===== src/rtl/ms_pkg.sv =====
// ms_pkg: shared constants and types for the maze-solver path logic.
//   MAZE_DIM   - maze edge length including the border wall
//   PATH_DEPTH - interior cell count, the longest possible path
//   coord_t    - one maze coordinate
//   ms_state_t - path reverser FSM states
package ms_pkg;

  localparam int MAZE_DIM   = 15;
  localparam int PATH_DEPTH = 169;

  typedef logic [3:0] coord_t;

  typedef enum logic [2:0] {
    ST_IDLE,
    ST_COLLECT,
    ST_DRAIN,
    ST_REPLAY,
    ST_DONE
  } ms_state_t;

endpackage


===== src/rtl/ms_path_ram.sv =====
// ms_path_ram: simple dual-port path buffer, DEPTH x W.
//   clk          - clock
//   we/waddr/wdata - write port
//   re/raddr     - read request; rdata registered, held when re is low
// No reset on storage or on the read register.
module ms_path_ram #(
  parameter int DEPTH = 169,
  parameter int W     = 8,
  parameter int AW    = (DEPTH > 1) ? $clog2(DEPTH) : 1
) (
  input  logic          clk,
  input  logic          we,
  input  logic [AW-1:0] waddr,
  input  logic [W-1:0]  wdata,
  input  logic          re,
  input  logic [AW-1:0] raddr,
  output logic [W-1:0]  rdata
);

  logic [W-1:0] mem [DEPTH];

  always_ff @(posedge clk) begin
    if (we) mem[waddr] <= wdata;
    if (re) rdata <= mem[raddr];
  end

endmodule


===== src/rtl/ms_path_reverse.sv =====
// ms_path_reverse: collects a solved path (goal-to-start) and replays it
// start-to-goal over a valid/ready stream, then pulses done with status.
//   clk, rst               - clock, synchronous active-high reset
//   in_valid/in_nv/in_x/in_y - incoming path burst or no-path marker
//   out_valid/out_ready/out_x/out_y - reversed path stream
//   done, path_len, no_path, overflow, step_err, lost - burst status,
//                            meaningful only while done=1
// Build option: MS_PATH_STEP_CHECK_EN adds a unit-step adjacency check
// between consecutive stored coordinates (drives step_err).
module ms_path_reverse
  import ms_pkg::*;
#(
  parameter int DEPTH = PATH_DEPTH,
  parameter int CW    = 4
) (
  input  logic          clk,
  input  logic          rst,
  input  logic          in_valid,
  input  logic          in_nv,
  input  logic [CW-1:0] in_x,
  input  logic [CW-1:0] in_y,
  output logic          out_valid,
  input  logic          out_ready,
  output logic [CW-1:0] out_x,
  output logic [CW-1:0] out_y,
  output logic          done,
  output logic [7:0]    path_len,
  output logic          no_path,
  output logic          overflow,
  output logic          step_err,
  output logic          lost
);

  localparam int AW   = (DEPTH > 1) ? $clog2(DEPTH) : 1;
  localparam int CNTW = $clog2(DEPTH + 1);
  localparam logic [CNTW-1:0] DEPTH_C = CNTW'(DEPTH);

  ms_state_t       state, state_nxt;
  logic [CNTW-1:0] count;
  logic [AW-1:0]   rd_ptr;
  logic            rd_more;   // a read is still owed for entry rd_ptr
  logic            ov_q;
  logic            no_path_q, overflow_q, lost_q;
  logic            wr_en, rd_en, accept, last_acc;
  logic [2*CW-1:0] rd_data;

  assign wr_en = in_valid &&
                 ((state == ST_IDLE && !in_nv) ||
                  (state == ST_COLLECT && count < DEPTH_C));
  assign accept = ov_q && out_ready;
  // Prefetch: fetch the next entry whenever the output slot is empty or
  // being emptied this cycle, giving one coordinate per cycle.
  assign rd_en    = (state == ST_REPLAY) && rd_more && (!ov_q || out_ready);
  // Once no read is owed, the displayed entry is entry 0.
  assign last_acc = (state == ST_REPLAY) && accept && !rd_more;

  ms_path_ram #(.DEPTH(DEPTH), .W(2*CW), .AW(AW)) u_ram (
    .clk   (clk),
    .we    (wr_en),
    .waddr (AW'(count)),
    .wdata ({in_x, in_y}),
    .re    (rd_en),
    .raddr (rd_ptr),
    .rdata (rd_data)
  );

  always_ff @(posedge clk) begin
    if (rst) state <= ST_IDLE;
    else     state <= state_nxt;
  end

  always_comb begin
    state_nxt = state;
    unique case (state)
      ST_IDLE:    if (in_valid) state_nxt = in_nv ? ST_DRAIN : ST_COLLECT;
      ST_COLLECT: if (!in_valid) state_nxt = ST_REPLAY;
      ST_DRAIN:   if (!in_valid) state_nxt = ST_DONE;
      ST_REPLAY:  if (last_acc) state_nxt = ST_DONE;
      ST_DONE:    state_nxt = ST_IDLE;
      default:    state_nxt = ST_IDLE;
    endcase
  end

  always_ff @(posedge clk) begin
    if (rst) begin
      count      <= '0;
      rd_ptr     <= '0;
      rd_more    <= 1'b0;
      ov_q       <= 1'b0;
      no_path_q  <= 1'b0;
      overflow_q <= 1'b0;
      lost_q     <= 1'b0;
    end else begin
      case (state)
        ST_IDLE: begin
          if (in_valid) begin
            if (in_nv) no_path_q <= 1'b1;
            else       count     <= CNTW'(1);
          end
        end
        ST_COLLECT: begin
          if (in_valid) begin
            if (count < DEPTH_C) count      <= count + 1'b1;
            else                 overflow_q <= 1'b1;
          end else begin
            rd_ptr  <= AW'(count - 1'b1);
            rd_more <= 1'b1;
          end
        end
        ST_REPLAY: begin
          if (in_valid) lost_q <= 1'b1;
          if (rd_en) begin
            rd_more <= (rd_ptr != '0);
            if (rd_ptr != '0) rd_ptr <= rd_ptr - 1'b1;
          end
        end
        ST_DONE: begin
          count      <= '0;
          rd_ptr     <= '0;
          rd_more    <= 1'b0;
          no_path_q  <= 1'b0;
          overflow_q <= 1'b0;
          lost_q     <= 1'b0;
        end
        default: ;
      endcase

      if (rd_en)       ov_q <= 1'b1;
      else if (accept) ov_q <= 1'b0;
    end
  end

`ifdef MS_PATH_STEP_CHECK_EN
  logic [CW-1:0] prev_x, prev_y, dx, dy;
  logic          step_bad, step_err_q;

  always_comb begin
    dx = (in_x > prev_x) ? in_x - prev_x : prev_x - in_x;
    dy = (in_y > prev_y) ? in_y - prev_y : prev_y - in_y;
    step_bad = ((CW+1)'(dx) + (CW+1)'(dy)) != (CW+1)'(1);
  end

  always_ff @(posedge clk) begin
    if (rst) begin
      prev_x     <= '0;
      prev_y     <= '0;
      step_err_q <= 1'b0;
    end else begin
      if (wr_en) begin
        prev_x <= in_x;
        prev_y <= in_y;
        // The first entry is written from IDLE and has no predecessor.
        if (state == ST_COLLECT && step_bad) step_err_q <= 1'b1;
      end
      if (state == ST_DONE) step_err_q <= 1'b0;
    end
  end

  assign step_err = step_err_q;
`else
  assign step_err = 1'b0;
`endif

  // Read register is unreset storage; mask it so idle outputs read zero.
  assign out_valid = ov_q;
  assign out_x     = ov_q ? rd_data[2*CW-1:CW] : '0;
  assign out_y     = ov_q ? rd_data[CW-1:0]    : '0;

  assign done     = (state == ST_DONE);
  assign path_len = done ? 8'(count) : 8'd0;
  assign no_path  = no_path_q;
  assign overflow = overflow_q;
  assign lost     = lost_q | (done && in_valid);

endmodule


===== config.mk =====
export PLATFORM = ihp-sg13g2
export DESIGN_NAME = ms_path_reverse
export DESIGN_NICKNAME = d
export VERILOG_FILES = /design/src/rtl/ms_pkg.sv /design/src/rtl/ms_path_ram.sv /design/src/rtl/ms_path_reverse.sv
export SDC_FILE = /design/constraint.sdc
export NUM_CORES = 1
export LEC_CHECK = 0
export BUFFER_PORTS_ARGS = -buffer_cell sg13g2_buf_2
export CAP_MARGIN = 10
export CORE_ASPECT_RATIO = 1.1
export CORE_MARGIN = 30
export CORE_UTILIZATION = 56
export DETAILED_ROUTE_END_ITERATION = 8
export PLACE_DENSITY = 0.86
export SKIP_CTS_REPAIR_TIMING = 1
export SYNTH_ARGS = -nofsm -noshare
export SYNTH_HDL_FRONTEND = slang
export SYNTH_HIERARCHICAL = 1
export SYNTH_SLANG_ARGS = --single-unit
export TNS_END_PERCENT = 20

===== constraint.sdc =====
create_clock -name clk -period 1.7 [get_ports clk]
set_input_delay 0 -clock clk [delete_from_list [all_inputs] [get_ports clk]]
set_output_delay 0 -clock clk [all_outputs]
set_load 0.02 [all_outputs]

* Word level (Yosys, flattened, before mapping)
Memories as Yosys holds them, arrays and structs flattened. A register that Yosys moved wholly into a read port is not among the register bits.
Cells that the tools add are included.
** Storage, ports and cells
- Memory bits (writable) :: 1352
- Memories kept :: 1
- Bits of input ports :: 13
- Word-level logic and storage cells :: 92
- Register bits :: 24
** Memory list
- u_ram.mem :: words 169, width 8, read ports 1, clocked after Yosys merged registers in 1, wr ports 1, RTL line ms_path_ram.sv:20 : logic [W-1:0] mem [DEPTH];
** Operators by class
- Muxes and demuxes :: 33
- Equality and inequality tests :: 16
- Bitwise gates (word level) :: 1
- Reduce and logical (&&, ||, !) cells :: 29
- Add/sub/neg operators :: 3
- Magnitude comparators :: 1
** Operators with widths (number)
- 8-bit two-way mux :: 8
- 8-bit case mux with 3 select lines :: 2
- 2-bit != test, second input constant :: 10
- 8-bit by 1-bit subtractor with 8-bit output, second input constant :: 2
- 3-bit two-way mux :: 4
- 3-bit case mux with 4 select lines :: 1
- 1-bit two-way mux :: 11
- 1-bit logical AND :: 9
- 3-bit AND reduction :: 3
- 8-bit by 1-bit adder with 8-bit output, second input constant :: 1
- 8-bit < comparator, second input constant :: 1
- 4-bit two-way mux :: 2
- 4-bit AND reduction :: 2
- 2-bit nonzero test :: 4
- 8-bit nonzero test :: 1
- 3-bit by 2-bit == test with 1-bit output, second input constant :: 2
- 1-bit case mux with 2 select lines :: 3
- 3-bit nonzero test :: 2
- 5-bit AND reduction :: 1
- 2-bit by 1-bit != test with 1-bit output, second input constant :: 2
- 3-bit by 1-bit == test with 1-bit output, second input constant :: 1
- 3-bit == test, second input constant :: 1
- 1-bit logical NOT :: 3
- 3-bit logical NOT :: 1
- other kinds (5) :: 6

* Logic depth before layout (Yosys ltp)
Gate-level depths: netlist of the first run.
- Word-level depth :: 6
- Gate-level depth with buffers :: 14

* By module
Netlist of the first run, hierarchy kept.
** By module, submodules not included
- ms_path_ram :: area each 116644.5 um^2, times used 1, cells an instance 4198
- ms_path_reverse :: area each 3048.0 um^2, times used 1, cells an instance 216

* Least setup slack after synthesis of the first run
OpenSTA, ideal clock, no wires.
- Kind :: register to register
- From :: register count[0]
- To :: memory u_ram.mem[167][7]
- Slack :: -0.185 ns
- Arrival time :: 1.763 ns
- Data required time :: 1.578 ns
- Buffers on the path :: 5
- Setup time :: 0.122 ns
- Period minus slack after synthesis :: 1.885 ns
- Stages on the path, launching flop included :: 15
- Path through :: dfrbpq_1 > buf_8 > or3_1 > a22oi_1 > a21oi_1 > nor4_1 > nor2b_1 > and2_1 > buf_2 > nand3_1 > buf_1 > buf_4 > nor2_1 > buf_2 > mux2_1
** Between the ends
- Cells in the longest elaborated chain, start to end :: 6
** RTL lines
- from (decl) :: RTL line ms_path_reverse.sv:39 : logic [CNTW-1:0] count;
- from (signal assigned) :: RTL line ms_path_reverse.sv:103 : if (count < DEPTH_C) count <= count + 1'b1;
- 8-bit < comparator :: RTL line ms_path_reverse.sv:49 : (state == ST_COLLECT && count < DEPTH_C));
- 1-bit logical AND :: RTL line ms_path_reverse.sv:49
- 1-bit logical OR :: RTL line ms_path_reverse.sv:48 : ((state == ST_IDLE && !in_nv) ||
- 1-bit logical AND :: RTL line ms_path_reverse.sv:47 : assign wr_en = in_valid &&
- net wr_en :: RTL line ms_path_reverse.sv:44 : logic wr_en, rd_en, accept, last_acc;
- 1-bit two-way mux :: RTL line ms_path_ram.sv:23 : if (we) mem[waddr] <= wdata;
- 1-bit two-way mux (not written as such) :: RTL line ms_path_ram.sv:23
- to (decl) :: RTL line ms_path_ram.sv:20
The timed path passes the listed nets, and every way through them passes these cells.

* Final worst setup path of the first run
- From :: register count[2]
- To :: memory u_ram.mem[3][4]
The elaborated chain is that of the path after synthesis.

==> results.toml, run 1 <==
[synthesis]
synthCells = 4414
ys_ff_latch = 1384
synth.most_common_cell = "mux2_1"
synthFlopType = "dfrbpq_1"
yosysWarnings = 4
yosysTopAreaCellShare_pct = 56.6
synth_area_mm2 = 0.120
ys_top_cells_by_count = "mux2_1 (1,385), dfrbpq_1 (1,384), mux4_1 (370)"
synth_area_leaders = "dfrbpq_1 (57%), mux2_1 (21%), mux4_1 (12%)"
synth-seq-area-share_pct = 56.6
synth_cell_types = 38
synth_top_area_cell = "dfrbpq_1"
postSynthAreaPerCell_um2 = 27.1

[global_routing]
grt_max_degree = 17
grt.overflow.total = 0
grt_util_all_layers_pct = 11.9
grt_pass1_vias = 44200
grt_antenna_before_repair = 0
grt_first_pass_wirelength_um = 374000

[worst_setup_path]
endpoint_kind = "flop"
cp_max_fo = 8
worst_path_most_repeated_cell = "nor2b_2"
path_class = "reg -> reg"
worst_path_largest_cell_delay_ns = 0.22
cp.arrival_ns = 2.40
path_cells = "or3_1, a22oi_1, a21oi_2, nor4_2, buf_2, nor2b_2, nor2b_2, and3_2, buf_16, and3_1, buf_8, mux2_1"
startpoint = "count[2]$_SDFFE_PP0P_"
endpoint = "u_ram/mem[3][4]$_DFFE_PP_"
r2r_cells = 12
r2r_slack_ns = -0.39
cp-start-kind = "flop"
slowest_stage = "and3_2"
critPathRequiredTime_ns = 2.01
reg2reg_to = "u_ram/mem[3][4]$_DFFE_PP_"
crit-reg2reg-launch = "count[2]$_SDFFE_PP0P_"

[route]
drtIter0Drc = 3471
wire_per_inst_um = 40.8
first_pass_iters = 5
routed_wl_um = 265000
vias = 43100
drc = 0
antenna_left = 0
drt-vias-per-instance = 6.65

[die]
die_w_um = 501
initial_core_util_pct = 56.2
dieArea_mm2 = 0.273
rows = 128
ios = 35
die_y_um = 545
coreArea_mm2 = 0.213
n_tap_cell = 0

[cts]
cts_max_level = 5
cts_buffers = 222
cts_root_buf = "buf_16"
cts_tree = "done"
clk_pin_slew_ns = 0.03
clock_sink_count = 1384
clockBufferDepth = 4
clk_latency_ns = 0.44

[timing]
fin_crit_ns = 2.09
fin_ws_ns = -0.393
slew_headroom_pct = 83.5
finalClockSkew_ns = 0.0149
tightest_slew_ns = 0.414
min_period_over_period_pct = 123
final-setup-viol-count = 1360
drv_slew = 0
holdWs_ns = 0.0640
tns_ns = -358.69
fanout_violations = 1
rsz0062_at_grt = "true"
hold_viol = 0
fmax_mhz = 478

[finish]
post-route-cell-area_mm2 = 0.149
n_antenna_cell = 0
areaGrowthSynthToFinish_pct = 24.3
fillers = 7740
layout.nets = 6492
layout-drive-gt1-share_pct = 14.2
instances_no_fill = 6490

[pwr]
ir_worst_vdd_mv = 7.98
power.total_mw = 82.9
leakagePower_nw = 5410
power_density_mw_per_mm2 = 558
power.internal_mw = 69.1
clkPwrFrac_pct = 36.4
p_comb_share_pct = 9.7
power_frac_seq_pct = 53.9
swShare_pct = 16.6
p_sw_mw = 13.8

[place]
dpl-instance-area_mm2 = 0.136
gp_congestion = 0.513
dpl.hpwl_um = 185000
portBuffers = 33
post-place-cells = 6200

[worst_hold_path]
hp-class = "in -> reg"

[run_status]
violations = "fanout limit, setup timing"
status = "finished with violations"

[run]
drv_cap = 0
==> flip-flops by register name (all words and copies together) (netlist names) <==
register / count
u_ram/mem: 1352
count: 8
rd_ptr: 8
u_ram/rdata: 8
state: 3
lost_q: 1
no_path: 1
out_valid: 1
overflow: 1
rd_more: 1
==> cell families (layout without fill, tap and decap cells) <==
family          Yosys count  after routing  share of synthesized area [%]
compound gates          205            205                           1.73
buf+inv                 549           1243                           5.14
xor+xnor                  8              8                         0.0970
other cells               3           1385                         0.0182
flops                  1384           1384                           56.6
mux                    1755           1755                           32.8
simple gates            510            510                           3.59
==> per-layer routing <==
layer | routed length [um] | vias to the layer above | track usage [%] | part of all wire [%]
Metal1 | - | 20300 | - | -
Metal2 | 139000 | 20900 | 30.0 | 52
Metal3 | 107000 | 1862 | 17.8 | 40
Metal4 | 18100 | 61 | 1.21 | 6.8
Metal5 | 569 | - | 0.0830 | 0.21
==> power groups by stage <==
stage | registers [mW] | clock network, mW | logic [mW]
finish | 44.7 | 30.2 | 8.06
detailed placement | 45.0 | 0 | 7.46
CTS | 44.7 | 30.0 | 7.55
floorplan | 45.0 | 0 | 5.53
global placement | 45.0 | 0 | 7.37
global route | 44.7 | 31.2 | 8.36
==> critical path: cells and delay by family (launching register included) <==
kind | cells | cell delay (ns)
AND/OR/NAND/NOR | 6 | 0.98
multiplexers | 1 | 0.18
buffers and inverters | 3 | 0.37
AO/OA/AOI/OAI | 2 | 0.24
flip-flops | 1 | 0.18
==> placed cells by master, fill, tap and decap left out, drive strengths merged, types with 14 or more instances in the layout <==
cell | Yosys | final
mux4 | 370 | 370
dlygate4sd3 | 0 | 14
o21ai | 76 | 76
mux2 | 1385 | 1385
dfrbpq | 1384 | 1384
inv | 22 | 22
nand2b | 60 | 60
tiehi | 2 | 1384
nand3 | 27 | 27
nand2 | 109 | 109
buf | 527 | 1207
and2 | 42 | 42
a21oi | 59 | 59
nor2b | 28 | 28
nand4 | 14 | 14
nor2 | 177 | 177
a22oi | 44 | 44
a221oi | 18 | 18
==> through the flow <==
stage	utilization, %	setup WS, ns
2_1_floorplan	-	-0.107
3_3_place_gp	63.8	-0.428
3_5_place_dp	63.8	-0.615
4_1_cts	68.9	-0.688
5_1_grt	69.8	-0.453
6_report	69.8	-0.393
==> area by class of cell <==
cell class / count / area [um2] / area share [%]
Timing Repair Buffer: 986 / 13900 / 9.37
Clock buffer: 235 / 10700 / 7.17
Tie cell: 1385 / 10100 / 6.76
Multi-Input combinational cell: 2478 / 46200 / 31.0
Inverter: 22 / 120 / 0.0805
Sequential cell: 1384 / 67800 / 45.6
==> how the worst min path moves through the flow <==
stage               startpoint                    endpoint  slack, ns  cells past startpoint
detailed placement         rst         lost_q$_SDFFE_PP0P_       0.17                      2
finish                 in_y[0]  u_ram/mem[37][0]$_DFFE_PP_       0.06                      3
global route           in_y[0]  u_ram/mem[36][0]$_DFFE_PP_      0.008                      3
CTS                        rst         lost_q$_SDFFE_PP0P_      -0.43                      2
floorplan             in_valid         lost_q$_SDFFE_PP0P_       0.13                      2
global placement           rst         lost_q$_SDFFE_PP0P_       0.17                      2
Power figures use the tool's default switching activity.
==> inputs of run 2 (changes only) <==
Settings changed: CORE_UTILIZATION 56 to 50, PLACE_DENSITY 0.86 to 0.79.
==> run 2 against run 1 <==
The flow still finishes with violations (fanout limit, setup timing). Sequential power about the same. Flip-flop and latch count unchanged. Via count shrank 5.9%. Fmax is 2.0% lower. Global-route usage shrank 1.7 points. Highest routed layer unchanged. Non-clock buffer count rose by 16.
==> results.toml, run 2 (synthesis results as in run 1) <==
[run_status]
status = "finished with violations"
violations = "fanout limit, setup timing"

[place]
portBuffers = 33
dpl.hpwl_um = 183000
place_ws_ns = -0.501
post-place-cells = 6212
dpl-instance-area_mm2 = 0.136
gp_congestion = 0.492

[worst_hold_path]
worstHoldStart = "out_ready"
hp-class = "in -> reg"

[die]
die_w_um = 527
coreArea_mm2 = 0.238
ios = 35
rows = 135
n_tap_cell = 0
dieArea_mm2 = 0.302
die_y_um = 573
initial_core_util_pct = 50.3

[timing]
min_period_over_period_pct = 126
final-setup-viol-count = 1361
fmax_mhz = 468
fanout_violations = 1
slew_headroom_pct = 81.4
drv_slew = 0
tns_ns = -420.92
rsz0062_at_grt = "true"
finalClockSkew_ns = 0.0231
fin_ws_ns = -0.436
hold_viol = 0
fin_crit_ns = 2.14
tightest_slew_ns = 0.468

[global_routing]
grt_first_pass_wirelength_um = 358000
grtUsagemetal4_pct = 0.390
grtUsagemetal3_pct = 16.2
grt_antenna_before_repair = 0
use_metal2_pct = 25.4
grt.overflow.total = 0
grt_pass1_vias = 43200
grt.busiest_layer = "Metal2"
grt_max_degree = 17
grt_util_all_layers_pct = 10.3

[pwr]
ir_worst_vdd_mv = 9.79
power.total_mw = 82.4
power_density_mw_per_mm2 = 555
leakagePower_nw = 6870

[run]
drv_cap = 0

[worst_setup_path]
cp.arrival_ns = 2.46
startpoint = "count[0]$_SDFFE_PP0P_"
cp_max_fo = 5
path_class = "reg -> reg"
critPathBufInv = 5
worst_path_largest_cell_delay_ns = 0.20
cp-start-kind = "flop"
path_cells = "or3_1, a22oi_1, a21oi_2, nor4_2, buf_2, nand2_1, nor2_2, buf_1, nand2_2, buf_8, nor2_2, buf_1, buf_2, mux2_1"
critPathRequiredTime_ns = 2.03
endpoint_kind = "flop"
slowest_stage = "nor4_2"
path_delay_family = "simple AND/OR/NAND/NOR gates"
crit-reg2reg-launch = "count[0]$_SDFFE_PP0P_"

[finish]
areaGrowthSynthToFinish_pct = 24.0
layout.nets = 6508
final_cell_mix = "mux2_1 (1,385), tiehi (1,384), dfrbpq_1 (1,380)"
layout-drive-gt1-share_pct = 14.2
fillers = 10200
top_register = "u_ram/mem"
post-route-cell-area_mm2 = 0.148
instances_no_fill = 6507
largest_reg_flops = 1352
final_common_cell = "mux2_1"

[route]
first_pass_iters = 5
wire_per_inst_um = 38.0
drc = 0
antenna_left = 0
vias = 40600
routed_wl_um = 247000
drt-vias-per-instance = 6.24
drtIter0Drc = 2282

[cts]
clk_latency_ns = 0.45
cts_tree = "done"
cts_root_buf = "buf_16"
clk_pin_slew_ns = 0.03
clock_sink_count = 1384
cts_buffers = 222
cts_max_level = 5
clockBufferDepth = 4
run 2: through the flow:
stage                     hold WS (ns)  util [%]
after detailed placement         0.181      57.1
after floorplan                  0.128         -
after CTS                       -0.408      61.6
final                            0.209      62.4
after global placement           0.181      57.1
after global routing            0.0956      62.4
run 2: report_power, final:
group	total, mW	internal [mW]	switching [mW]
clock network	30.0	20.1	9.95
logic	7.68	4.34	3.34
registers	44.7	44.5	0.135
run 2: area by class of cell:
cell class | count | area, um2 | share of cell area, %
sequential | 1384 | 67800 | 45.7
multi-input combinational | 2478 | 46200 | 31.1
timing repair buffer | 1002 | 13600 | 9.15
clock buffer | 235 | 10700 | 7.18
tie | 1385 | 10100 | 6.77
inverter | 22 | 120 | 0.0807
antenna | 1 | 5.44 | 0.00367
run 2: final timing paths:
check / end / slack [ns] / depth (start not counted)
setup reg to reg: u_ram/mem[121][2]$_DFFE_PP_ / -0.44 / 14
hold reg to reg: overflow$_SDFFE_PP0P_ / 0.28 / 2
setup / recovery: u_ram/mem[121][2]$_DFFE_PP_ / -0.44 / 14
hold / removal: out_valid$_SDFFE_PP0P_ / 0.21 / 4
run 2: worst reg2reg max path, stage delays in order (launching register included):
cell	delay, ns
dfrbpq_2	0.18
or3_1	0.16
a22oi_1	0.15
a21oi_2	0.11
nor4_2	0.20
buf_2	0.17
nand2_1	0.09
nor2_2	0.15
buf_1	0.11
nand2_2	0.11
buf_8	0.15
nor2_2	0.10
buf_1	0.10
buf_2	0.10
mux2_1	0.16
run 2: layer usage:
layer | share of wire, % | vias up | wire length [um]
Metal3 | 43 | 976 | 106000
Metal5 | 0.047 | - | 116
Metal2 | 53 | 19200 | 132000
Metal1 | - | 20400 | -
Metal4 | 3.8 | 25 | 9320
==> inputs of run 3 (changes only) <==
Settings changed: CORE_UTILIZATION 50 to 67, PLACE_DENSITY 0.79 to 0.95, SYNTH_HIERARCHICAL 1 to default.
Clock period 1.7 ns to 2.67 ns, I/O delays scaled along.
==> run 3 against run 2 <==
Routed wire length grew 26%. Clock skew decreased by 0.0026 ns. Largest cell class unchanged. Cell area fell by 4.9%. Synthesized cell count increased by 8.3%. Critical path depth decreased by 6. The flow still finishes with violations (fanout limit, setup timing). Cell count rose by 0.40%. First-iteration DRC count rose to 2.5 times the previous value.
==> results.toml, run 3 <==
[finish]
n_antenna_cell = 0
post-route-cell-area_mm2 = 0.141
layout.nets = 6535
final_cell_mix = "mux2_1 (1,512), dfrbpq_1 (1,384), tiehi (1,384)"
layout-drive-gt1-share_pct = 6.78
top_register = "u_ram.mem"
areaGrowthSynthToFinish_pct = 16.7
largest_reg_flops = 1352
final_common_cell = "mux2_1"

[worst_setup_path]
r2r_slack_ns = -0.0005
reg2reg_to = "u_ram.rdata[6]$_DFFE_PP_"
cp-start-kind = "flop"
worst_path_most_repeated_cell = "a221oi_1"
critPathBufInv = 1
startpoint = "rd_ptr[3]$_SDFFE_PP0P_"
path_delay_family = "simple AND/OR/NAND/NOR gates"
cp.arrival_ns = 2.97
crit-reg2reg-launch = "rd_ptr[3]$_SDFFE_PP0P_"
r2r_cells = 8
endpoint_kind = "flop"
slowest_stage = "nand2_1"
worst_path_largest_cell_delay_ns = 0.50
path_class = "reg -> reg"
path_cells = "buf_2, nor2b_1, nand2_1, a221oi_1, a221oi_1, and4_1, a221oi_1, a21o_1"
cp_max_fo = 8
critPathRequiredTime_ns = 2.97

[synthesis]
yosysTopAreaCellShare_pct = 56.1
synthCells = 4780
ys_ff_latch = 1384
synth_area_leaders = "dfrbpq_1 (56%), mux2_1 (23%), mux4_1 (7.5%)"
synth-seq-area-share_pct = 56.1
synth_area_mm2 = 0.121
ys_top_cells_by_count = "mux2_1 (1,512), dfrbpq_1 (1,384), mux4_1 (239)"
synth_cell_types = 39
synth.most_common_cell = "mux2_1"
synth_top_area_cell = "dfrbpq_1"
synthFlopType = "dfrbpq_1"
postSynthAreaPerCell_um2 = 25.3
yosysWarnings = 1

[cts]
cts_tree = "done"
cts_max_level = 5
cts_buffers = 222
cts_root_buf = "buf_16"
clockBufferDepth = 4
clk_latency_ns = 0.43
clk_pin_slew_ns = 0.03
clock_sink_count = 1384

[run_status]
violations = "fanout limit, setup timing"
status = "finished with violations"

[worst_hold_path]
hp-class = "in -> reg"
worstHoldStart = "in_y[3]"
min_path_cells = 3
hold_end = "u_ram.mem[5][3]$_DFFE_PP_"

[route]
routed_wl_um = 313000
first_pass_iters = 5
wire_per_inst_um = 47.9
drc = 0
antenna_left = 0
drtIter0Drc = 5804
drt-vias-per-instance = 7.64
vias = 49900

[global_routing]
grt_max_degree = 17
grt.overflow.total = 0
grt_first_pass_wirelength_um = 443000
grt_antenna_before_repair = 0
grt_util_all_layers_pct = 16.6
grt_pass1_vias = 48900

[place]
dpl-instance-area_mm2 = 0.130
gp_congestion = 0.520
place_ws_ns = 0.219
dpl.hpwl_um = 194000
portBuffers = 33

[die]
initial_core_util_pct = 67.5
die_w_um = 465
n_tap_cell = 0
rows = 117
coreArea_mm2 = 0.179
ios = 35
dieArea_mm2 = 0.235
die_y_um = 505

[pwr]
swShare_pct = 20.1
power_frac_seq_pct = 50.8
p_comb_share_pct = 14.4
ir_worst_vdd_mv = 12.5
clkPwrFrac_pct = 34.8
power.internal_mw = 44.9
p_sw_mw = 11.3
power_density_mw_per_mm2 = 398
leakagePower_nw = 3650

[timing]
finalClockSkew_ns = 0.0205
tightest_slew_ns = 0.692
fin_ws_ns = -0.000515
drv_slew = 0
slew_headroom_pct = 72.4
final-setup-viol-count = 1
fmax_mhz = 374
rsz0062_at_grt = "false"
fin_crit_ns = 2.67
hold_viol = 0
fanout_violations = 1
min_period_over_period_pct = 100

[run]
drv_cap = 0
run 3: changes by cell type after synthesis, sizes merged, moves of 18 or more:
cell,before,now
a21oi,59,85
a221oi,18,72
a22oi,44,100
buf,527,586
mux2,1385,1512
mux4,370,239
nand2,109,185
nand3,27,45
nor2,177,137
nor3,9,43
o21ai,76,101
run 3: tightest hold or removal path, stage by stage:
cell and delay, ns:
buf_2 0.21, buf_1 0.16, mux2_1 0.12
run 3: cell type report:
| cell class | instances | area (um2) |
|---|---|---|
| sequential | 1384 | 67800 |
| multi-input combinational | 2787 | 46500 |
| fill | 5045 | 37900 |
| clock buffer | 235 | 10700 |
| tie | 1385 | 10100 |
| timing repair buffer | 721 | 5890 |
| inverter | 21 | 120 |
run 3: power groups by stage:
stage | registers, mW | logic (mW) | clock network, mW
final | 28.6 | 8.06 | 19.5
after global routing | 28.5 | 8.20 | 20.0
after CTS | 28.5 | 7.65 | 19.3
after detailed placement | 28.7 | 7.33 | 0
after global placement | 28.7 | 7.20 | 0
after floorplan | 28.7 | 5.34 | 0
run 3: how the worst max path moves through the flow:
stage                                  end  slack, ns  cells past startpoint
3_3_place_gp      u_ram.rdata[4]$_DFFE_PP_       0.25                      9
6_report          u_ram.rdata[6]$_DFFE_PP_    -0.0005                      8
4_1_cts           u_ram.rdata[4]$_DFFE_PP_       0.11                      9
2_1_floorplan  u_ram.mem[128][0]$_DFFE_PP_        1.0                     13
3_5_place_dp      u_ram.rdata[4]$_DFFE_PP_       0.22                      9
5_1_grt           u_ram.rdata[4]$_DFFE_PP_       0.03                      8
run 3: metal layers:
layer   vias to the layer above  track usage, %  routed length [um]
Metal3                     4544            24.2              127000
Metal2                    24400            39.9              142000
Metal1                    20800               -                   -
Metal5                        -           0.115                1760
Metal4                      176            3.92               41600
run 3: per-stage QoR:
step | utilization, % | instances | power (mW) | TNS [ns] | hold WS (ns)
2_1_floorplan | - | 6163 | 34.0 | 0 | 0.135
3_3_place_gp | 72.8 | 6287 | 35.9 | 0 | 0.195
3_5_place_dp | 72.8 | 6287 | 36.1 | 0 | 0.204
4_1_cts | 78.7 | 6522 | 55.5 | 0 | -0.306
5_1_grt | 78.8 | 6533 | 56.7 | 0 | 0.0376
6_report | 78.8 | 6533 | 56.1 | -0.000515 | 0.108
run 3: logic make-up (layout without fill, tap and decap cells):
kind of cell | after synthesis | after routing | share of synthesized area, %
AND/OR/NAND/NOR | 649 | 649 | 4.77
buffers and inverters | 607 | 977 | 5.40
AO/OA/AOI/OAI | 383 | 383 | 3.43
flip-flops | 1384 | 1384 | 56.1
other | 2 | 1385 | 0.0120
multiplexers | 1751 | 1751 | 30.2
XOR/XNOR | 4 | 4 | 0.0480
